$ cat src/rtl/c17_pkg.sv
// Shared types and golden evaluation function for the registered c17 benchmark.
package c17_pkg;

   localparam int C17_NUM_IN  = 5;
   localparam int C17_NUM_OUT = 2;

   typedef struct packed {
      logic n1;
      logic n2;
      logic n3;
      logic n6;
      logic n7;
   } c17_in_t;

   typedef struct packed {
      logic n22;
      logic n23;
   } c17_out_t;

   function automatic c17_out_t c17_eval(input c17_in_t x);
      logic g10, g11, g16, g19;
      c17_out_t r;
      g10   = ~(x.n1 & x.n3);
      g11   = ~(x.n3 & x.n6);
      g16   = ~(x.n2 & g11);
      g19   = ~(g11 & x.n7);
      r.n22 = ~(g10 & g16);
      r.n23 = ~(g16 & g19);
      return r;
   endfunction

endpackage

$ cat src/rtl/c17_reg_nand2.sv
// Two-input NAND leaf cell used to build the c17 network structurally.
module c17_nand2 (
   input  logic a_i,
   input  logic b_i,
   output logic y_o
);

   assign y_o = ~(a_i & b_i);

endmodule

$ cat src/rtl/c17_reg.sv
// Pipelined c17 benchmark: six-NAND network feeding PIPE_STAGES valid-qualified registers.
// Optional build macro C17_SELFTEST_EN adds an internal 0..31 pattern generator (st_en/st_pat).
module c17_reg
   import c17_pkg::*;
#(
   parameter int PIPE_STAGES = 1
) (
   input  logic       clk,
   input  logic       rst_n,
   input  logic       in_valid,
   input  logic       n1,
   input  logic       n2,
   input  logic       n3,
   input  logic       n6,
   input  logic       n7,
`ifdef C17_SELFTEST_EN
   input  logic       st_en,
   output logic [4:0] st_pat,
`endif
   output logic       out_valid,
   output logic       n22,
   output logic       n23
);

   c17_in_t  pat_in;
   logic     vld_in;
   c17_out_t res;
   logic     g10, g11, g16, g19;

`ifdef C17_SELFTEST_EN
   logic [C17_NUM_IN-1:0] st_cnt_q, st_cnt_d;

   always_comb begin
      st_cnt_d = st_en ? st_cnt_q + 5'd1 : '0;
      pat_in   = st_en ? c17_in_t'(st_cnt_q) : c17_in_t'({n1, n2, n3, n6, n7});
      vld_in   = st_en | in_valid;
   end

   always_ff @(posedge clk or negedge rst_n) begin
      if (!rst_n) st_cnt_q <= '0;
      else        st_cnt_q <= st_cnt_d;
   end

   assign st_pat = st_cnt_q;
`else
   always_comb begin
      pat_in = c17_in_t'({n1, n2, n3, n6, n7});
      vld_in = in_valid;
   end
`endif

   c17_nand2 u_g10 (.a_i(pat_in.n1), .b_i(pat_in.n3), .y_o(g10));
   c17_nand2 u_g11 (.a_i(pat_in.n3), .b_i(pat_in.n6), .y_o(g11));
   c17_nand2 u_g16 (.a_i(pat_in.n2), .b_i(g11),       .y_o(g16));
   c17_nand2 u_g19 (.a_i(g11),       .b_i(pat_in.n7), .y_o(g19));
   c17_nand2 u_r22 (.a_i(g10),       .b_i(g16),       .y_o(res.n22));
   c17_nand2 u_r23 (.a_i(g16),       .b_i(g19),       .y_o(res.n23));

   logic     [PIPE_STAGES-1:0] vld_q, vld_d;
   c17_out_t [PIPE_STAGES-1:0] dat_q, dat_d;

   // Valid always shifts; data of a stage only moves when its incoming valid is set.
   always_comb begin
      vld_d    = vld_q;
      dat_d    = dat_q;
      vld_d[0] = vld_in;
      dat_d[0] = vld_in ? res : dat_q[0];
      for (int i = 1; i < PIPE_STAGES; i++) begin
         vld_d[i] = vld_q[i-1];
         dat_d[i] = vld_q[i-1] ? dat_q[i-1] : dat_q[i];
      end
   end

   always_ff @(posedge clk or negedge rst_n) begin
      if (!rst_n) begin
         vld_q <= '0;
         dat_q <= '0;
      end else begin
         vld_q <= vld_d;
         dat_q <= dat_d;
      end
   end

   assign out_valid = vld_q[PIPE_STAGES-1];
   assign n22       = dat_q[PIPE_STAGES-1].n22;
   assign n23       = dat_q[PIPE_STAGES-1].n23;

endmodule

$ cat config.mk
export PLATFORM = asap7
export DESIGN_NAME = c17_reg
export DESIGN_NICKNAME = d
export VERILOG_FILES = /design/src/rtl/c17_pkg.sv /design/src/rtl/c17_reg_nand2.sv /design/src/rtl/c17_reg.sv
export SDC_FILE = /design/constraint.sdc
export NUM_CORES = 1
export LEC_CHECK = 0
export BUFFER_PORTS_ARGS = -buffer_cell BUFx2_ASAP7_75t_R
export CAP_MARGIN = 20
export CORE_AREA = 2 2 6.1 6.3
export CORNER = TC
export CTS_CLUSTER_DIAMETER = 10
export DETAILED_ROUTE_END_ITERATION = 10
export DIE_AREA = 0 0 8.1 8.3
export GPL_TIMING_DRIVEN = 0
export HOLD_SLACK_MARGIN = 6.0
export SLEW_MARGIN = 20
export SYNTH_ARGS = -nofsm -noshare
export SYNTH_HDL_FRONTEND = slang
export SYNTH_HIERARCHICAL = 1
export SYNTH_MINIMUM_KEEP_SIZE = 0
export SYNTH_SLANG_ARGS = --single-unit
$ cat constraint.sdc
# times in ps, capacitances in fF
create_clock -name clk -period 300 [get_ports clk]
set_input_delay 30 -clock clk [delete_from_list [all_inputs] [get_ports clk]]
set_output_delay 30 -clock clk [all_outputs]
set_load 0.5 [all_outputs]
==> results of run 1 <==
[kinds of logic after synthesis]
logic type	synth area share, %
buffers and inverters	5.11
DFF	44.3
and+or+nand+nor	40.9
other	1.70
AOI/OAI and AO/OA	7.95
[routing by layer]
| metal | GRT usage, % | part of all wire, % | up-vias |
|---|---|---|---|
| M1 | - | - | 83 |
| M5 | 1.80 | 12 | 0 |
| M6 | 0 | 0 | 0 |
| M4 | 1.20 | 24 | 5 |
| M7 | 0 | 0 | - |
| M2 | 1.92 | 35 | 80 |
| M3 | 1.25 | 25 | 14 |
[flip-flops by register name (all words and copies together), names as in the netlist]
signal / flops
n22: 1
n23: 1
out_valid: 1
[report_power, final]
group          internal [µW]  leakage [µW]  switching (µW)
registers               10.8      0.000534           0.689
clock network           13.3      0.000273            5.81
logic                   4.79       0.00188            4.17
total                   28.8       0.00269            10.7
[final cells by class]
class	count	area, µm²
Clock buffer	4	0.292
Tap cell	30	0.875
Tie cell	3	0.131
Multi-Input combinational cell	10	1.25
Inverter	3	0.131
Timing Repair Buffer	13	0.948
Sequential cell	3	1.14
Fill cell	82	11.4
[worst paths after layout]
kind	start	endpoint	slack [ps]	cells past startpoint
worst max-delay path	n23	n23	143	2
min in group clk	in_valid	out_valid	21	2
worst min-delay path	rst_n	n23	18	3
max in group asynchronous	rst_n	n22	267	3
worst max register to register	n22	n22	189	2
worst min register to register	n23	n23	79	2
[critical path, stage by stage (launching register included)]
cell and delay (ps):
DFFASRHQNx1 62, INVx1 13, BUFx2 18
[metrics by stage]
stage / utilization (%) / area [µm²]
after floorplan: - / 2.65
after global placement: 26.3 / 4.26
after detailed placement: 26.3 / 4.26
after CTS: 29.5 / 4.77
after global routing: 29.5 / 4.77
final: 29.5 / 4.77
[layout by cell type (no fill, tap or decap)]
cell         count
BUFx2           17
AO21x2           2
NOR2x1           2
DFFASRHQNx1      3
INVx1            3
NAND2x2          6
TIEHIx1          3
[what timing repair did]
item | CTS | global route
endpoints found under the setup margin | 0 | 0
setup buffers | 0 | 0
hold endpoints to repair | 4 | 0
hold buffers | 3 | 0
resized for setup | 0 | 0
==> results.json, run 1 <==
{
  "portBuffers": 10,
  "die-area_um2": 67.2,
  "via_per_inst": 2.76,
  "seq_area_frac_synth_pct": 44.3,
  "cts_sinks": 3,
  "worstSetupEndpointType": "output pin",
  "grt_pass1_wl_um": 87,
  "worstPathArrival_ps": 127,
  "synth_common_cells": "NAND2x2 (6), DFFASRHQNx1 (3), INVx1 (3)",
  "hp-class": "primary input to async pin",
  "routed_wirelength_um": 51,
  "wl_m4_um": 12,
  "layout-drive-gt1-share_pct": 69.4,
  "track_usage_pct": 1.18,
  "die_w_um": 8.10,
  "fin_tns_setup_ps": 0,
  "clock_skew_ps": 0,
  "remaining_drc_errors": 0,
  "clk_pin_slew_ps": 9,
  "synthTopCellsByArea": "DFFASRHQNx1 (44%), NAND2x2 (34%), AO21x2 (8.0%)",
  "worst_slack_ps": 143,
  "fmax_mhz": 6360,
  "ant_nets": 0,
  "dp.cells": 59,
  "p_leak_uw": 0.00269,
  "max-vdd-ir-drop_uv": 1370,
  "fp-row-count": 15,
  "gp_congestion": 0.465,
  "initialDrtViolationCount": 3,
  "wire_per_inst_um": 0.773,
  "clock_path_buffers": 2,
  "tritoncts": "built",
  "post-place-ws_ps": 157,
  "synth-seq-cells": 3,
  "h-tree-depth": 1,
  "grt-ovfl-total": 0,
  "synth_warnings": 38,
  "max_slew_margin_pct": 90.2,
  "rsz0062_at_grt": "no",
  "slew_viol_final": 0,
  "drv_cap": 0,
  "core-area_um2": 16.2,
  "synth_largest_area_cell": "DFFASRHQNx1",
  "cts_made_buffers": 3,
  "wl_m3_um": 13,
  "totalPowerFinal_uw": 39.5,
  "synth_top_area_share_pct": 44.3,
  "status": "finished clean",
  "postSynthAreaPerCell_um2": 0.151,
  "synth.most_common_cell": "NAND2x2",
  "diodes": 0,
  "dr_total_vias": 182,
  "syn_inst": 17,
  "worstPathRequired_ps": 270,
  "grt_pass1_vias": 205,
  "initial_utilization_pct": 15.9,
  "ctsRootBufferMaster": "BUFx2",
  "synthArstFlopShare_pct": 100,
  "ys.flop_type": "DFFASRHQNx1",
  "syn_area_um2": 2.57,
  "instances_no_fill": 66,
  "fin_nets": 45,
  "worstMarginPinSlew_ps": 31.3,
  "worstSetupPathType": "flop to output pin",
  "grt_max_degree": 6,
  "io_pins": 11,
  "power.density_nw_per_um2": 8280,
  "hold_violations": 0,
  "timing.hold.ws_ps": 17.7,
  "synthToLayoutAreaGrowth_pct": 85.8,
  "crit_fanout": 2,
  "hpwlAfterDp_um": 48.6,
  "insertion_delay_ps": 33,
  "worstSetupStartpointType": "flop",
  "setup_violations": 0,
  "die_h_um": 8.30,
  "dr.pass1.iters": 2,
  "m2_length_um": 18,
  "finalCritPeriodShare_pct": 52.4,
  "period_minus_slack_ps": 157,
  "synth_cell_type_count": 6
}
Power figures use the tool's default switching activity.
==> run 2, diff against run 1 <==
Clock period 300 ps to 160 ps, I/O delays scaled along.
==> run 2 against run 1 <==
- global-route usage is essentially flat
- largest cell class unchanged
- via count grew 4.4%
- non-clock buffer count grew 2
- clock skew is the same
- clock power grew 87%
==> results.json, run 2 (synthesis results as in run 1) <==
{
  "clock_path_buffers": 2,
  "io_pins": 11,
  "wl_m3_um": 13,
  "p_leak_uw": 0.00283,
  "final_cell_mix": "BUFx2 (19), NAND2x2 (6), INVx1 (3), DFFASRHQNx1 (3), TIEHIx1 (3)",
  "hp-class": "primary input to async pin",
  "gp_congestion": 0.465,
  "power.density_nw_per_um2": 15200,
  "layout-drive-gt1-share_pct": 71.1,
  "via_per_inst": 2.79,
  "initialDrtViolationCount": 3,
  "crit_fanout": 2,
  "rsz0062_at_grt": "no",
  "worstSetupPathType": "flop to output pin",
  "rr_worst_depth": 2,
  "wl_m4_um": 12,
  "die_h_um": 8.30,
  "die-area_um2": 67.2,
  "dr.pass1.iters": 2,
  "worstPathRequired_ps": 144,
  "track_usage_pct": 1.21,
  "hpwlAfterDp_um": 48.6,
  "setup_violations": 0,
  "grt_pass1_vias": 211,
  "h-tree-depth": 1,
  "insertion_delay_ps": 33,
  "remaining_drc_errors": 0,
  "clk_pin_slew_ps": 9,
  "grt-ovfl-total": 0,
  "grt_pass1_wl_um": 90,
  "hold_violations": 0,
  "drv_cap": 0,
  "regToRegEndpoint": "n22",
  "dp.cells": 59,
  "r2r_start": "n22",
  "fmax_mhz": 6980,
  "m2_length_um": 19,
  "worstSetupStartpointType": "flop",
  "max-vdd-ir-drop_uv": 2620,
  "instances_no_fill": 68,
  "worstSetupEndpointType": "output pin",
  "slew_viol_final": 0,
  "synthToLayoutAreaGrowth_pct": 91.5,
  "portBuffers": 10,
  "fin_tns_setup_ps": 0,
  "cts_made_buffers": 3,
  "ant_nets": 0,
  "wire_per_inst_um": 0.765,
  "worstMarginPinSlew_ps": 31.3,
  "ctsRootBufferMaster": "BUFx2",
  "die_w_um": 8.10,
  "max_slew_margin_pct": 90.2,
  "dr_total_vias": 190,
  "worstPathArrival_ps": 127,
  "finalCritPeriodShare_pct": 89.5,
  "fin_nets": 47,
  "fp-row-count": 15,
  "diodes": 0,
  "clock_skew_ps": 0,
  "nFillCells": 83,
  "core-area_um2": 16.2,
  "tritoncts": "built",
  "routed_wirelength_um": 52,
  "final_common_cell": "BUFx2",
  "initial_utilization_pct": 15.9,
  "status": "finished clean",
  "grt_max_degree": 6,
  "cts_sinks": 3,
  "r2r_slack_ps": 49,
  "period_minus_slack_ps": 143
}
## run 2: changes by cell type in the layout (fill, tap and decap cells not counted), sizes merged
cell / before / now
BUF: 17 / 19
## run 2: timing repair
action                                 4_1_cts  5_1_grt
gates resized for setup                      0        0
endpoints found under the hold margin        4        1
setup buffers                                0        0
hold buffers                                 4        1
## run 2: stage by stage
stage	cell area [µm²]	total power (µW)	util (%)	worst slack (ps)	hold slack, ps
after floorplan	2.65	29.8	-	53.2	-5.16
after global placement	4.26	37.6	26.3	31.7	9.68
after detailed placement	4.26	37.7	26.3	31.0	9.74
after CTS	4.84	75.5	29.9	15.1	6.92
after global routing	4.91	79.1	30.4	11.1	19.2
final	4.91	74.9	30.4	16.8	19.3
## run 2: cell type report
class                           count  area, µm²  area share (%)
Clock buffer                        4      0.292            5.93
Tap cell                           30      0.875            17.8
Inverter                            3      0.131            2.67
Multi-Input combinational cell     10       1.25            25.5
Tie cell                            3      0.131            2.67
Timing Repair Buffer               15       1.09            22.3
Sequential cell                     3       1.14            23.1
## run 2: report_power, final
part | total, µW | switching, µW | internal [µW]
Clock | 35.8 | 10.9 | 24.9
Sequential | 21.5 | 1.29 | 20.2
Combinational | 17.6 | 8.00 | 9.60
## run 2: per-layer routing
metal  up-vias  GRT usage [%]  share of wire, %
M2          84           1.97                37
M7           -              0                 0
M6           0              0                 0
M1          87              -                 -
M5           0           1.80                13
M4           5           1.20                23
M3          14           1.35                25
## run 2: worst max-delay path, stage by stage, from the launching register on
cell	delay, ps
DFFASRHQNx1	62
INVx1	13
BUFx2	18
## run 2: worst max-delay path by stage
stage	from	end	slack, ps	depth (start not counted)
after detailed placement	n3	n23	31	5
after CTS	n22	n22	15	2
after floorplan	n23	n23	53	2
after global placement	n3	n23	32	5
final	n23	n23	17	2
after global routing	n22	n22	11	2
==> run 3, diff against run 2 <==
Clock period 160 ps to 140 ps, I/O delays scaled along.
==> run 3 against run 2 <==
- total power grew 19%
- sequential power increased by 13%
- register-to-register slack got worse by 35 ps
- critical path depth unchanged
- combinational power increased by 36%
- clock power grew 14%
- die area is the same
- critical path type unchanged
- largest power group unchanged
==> results.json, run 3 (synthesis results as in run 1) <==
{
  "core-area_um2": 16.2,
  "clk_pin_slew_ps": 9,
  "internal_power_uw": 65.3,
  "fin_nets": 49,
  "crit_path_max_incr_delay_ps": 59,
  "slew_viol_final": 0,
  "die-area_um2": 67.2,
  "fp-row-count": 15,
  "cts_sinks": 3,
  "p_sw_share_pct": 26.6,
  "status": "finished clean",
  "synthToLayoutAreaGrowth_pct": 99.4,
  "fmax_mhz": 7370,
  "crit_fanout": 2,
  "via_per_inst": 2.90,
  "post-place-ws_ps": 13.0,
  "max_slew_margin_pct": 91.7,
  "dr.pass1.iters": 2,
  "clock_skew_ps": 0,
  "clock_path_buffers": 2,
  "portBuffers": 10,
  "io_pins": 11,
  "rsz0062_at_grt": "yes",
  "multiInputGateArea_um2": 1.25,
  "worstPathRequired_ps": 126,
  "max-vdd-ir-drop_uv": 3050,
  "slowest_stage": "DFFASRHQNx1",
  "routed_wirelength_um": 54,
  "worst_slack_ps": 4.23,
  "grt_max_degree": 6,
  "die_h_um": 8.30,
  "use_m2_pct": 1.97,
  "worstPathBufferInverterCount": 2,
  "grt_pass1_vias": 222,
  "clock_power_share_pct": 46.0,
  "nFillCells": 80,
  "wire_per_inst_um": 0.771,
  "startpoint": "n22",
  "worstMarginPinSlew_ps": 26.5,
  "power.density_nw_per_um2": 17400,
  "drv_cap": 0,
  "grt-ovfl-total": 0,
  "ctsRootBufferMaster": "BUFx2",
  "net-switching-power_uw": 23.7,
  "final_common_cell": "BUFx2",
  "tritoncts": "built",
  "seq_power_share_pct": 27.2,
  "hp-class": "primary input to async pin",
  "cts_made_buffers": 3,
  "hold_violations": 0,
  "gp_congestion": 0.465,
  "period_minus_slack_ps": 136,
  "remaining_drc_errors": 0,
  "dr_total_vias": 203,
  "combinationalPowerShare_pct": 26.9,
  "h-tree-depth": 1,
  "initialDrtViolationCount": 9,
  "busiest_layer": "M2",
  "track_usage_pct": 1.24,
  "finalCritPeriodShare_pct": 97.0,
  "use_m3_pct": 1.49,
  "grt_pass1_wl_um": 92,
  "r2r_start": "n22",
  "hpwlAfterDp_um": 48.6,
  "p_leak_uw": 0.00310,
  "path_delay_family": "flip-flops",
  "worstSetupEndpointType": "output pin",
  "diodes": 0,
  "die_w_um": 8.10,
  "initial_utilization_pct": 15.9,
  "worstPathArrival_ps": 122,
  "gr-usage-m4_pct": 1.20,
  "seqCellArea_um2": 1.14,
  "worstSetupPathType": "flop to output pin",
  "layout-drive-gt1-share_pct": 72.5,
  "ant_nets": 0,
  "setup_violations": 0,
  "timing.hold.ws_ps": 17.3,
  "final_cell_mix": "BUFx2 (17), NAND2x2 (6), BUFx3 (4)",
  "worstSetupStartpointType": "flop",
  "crit_chain": "INVx1, BUFx3",
  "insertion_delay_ps": 34
}
-- run 3: cell count changes in the layout (fill, tap and decap cells not counted), sizes merged --
cell / change
BUF: +2
-- run 3: worst min-delay path: stages --
cell and delay [ps]:
BUFx2 13, BUFx2 16, BUFx2 15, BUFx2 19
-- run 3: final timing paths --
path / end / slack, ps / depth (start not counted)
min in group clk: n23 / 21 / 4
max in group asynchronous: n22 / 107 / 4
min: n23 / 17 / 4
max reg2reg: n22 / 14 / 3
max: n22 / 4 / 2
min reg2reg: n23 / 90 / 3
-- run 3: area by class of cell --
cell class | instances | share of cell area [%]
well taps | 30 | 17.1
multi-input cells | 10 | 24.5
clock buffers | 4 | 5.70
inverters | 3 | 2.56
repair buffers | 17 | 25.4
flip-flops and latches | 3 | 22.2
tie cells | 3 | 2.56
-- run 3: repair_timing --
item                                   CTS  global route
hold buffers                             5             0
gates cloned                             0             0
setup endpoints to repair                2             2
resized for setup                        0             2
setup buffers                            2             0
endpoints found under the hold margin    4             0
-- run 3: per-layer routing --
layer / part of all wire [%] / wire (µm)
M2: 35 / 19
M4: 22 / 12
M6: 0 / 0
M7: 0 / 0
M3: 30 / 16
M5: 11 / 6
-- run 3: power by group through the flow --
stage               clock, µW  combinational [µW]  sequential (µW)
floorplan                   0                9.32             24.7
global placement            0                18.0             24.9
detailed placement          0                18.2             24.9
CTS                      41.6                23.6             24.2
global route             44.5                25.1             24.2
finish                   40.9                23.9             24.2
-- run 3: per-stage QoR --
stage	total power [µW]	setup TNS [ps]	utilization, %	instance area [µm²]	cells
final	89.0	0	31.6	5.12	70
after CTS	89.4	0	31.4	5.09	70
after floorplan	34.0	0	-	2.65	19
after detailed placement	43.1	0	26.3	4.26	59
after global routing	93.8	-1.14	31.6	5.12	70
after global placement	42.9	0	26.3	4.26	59
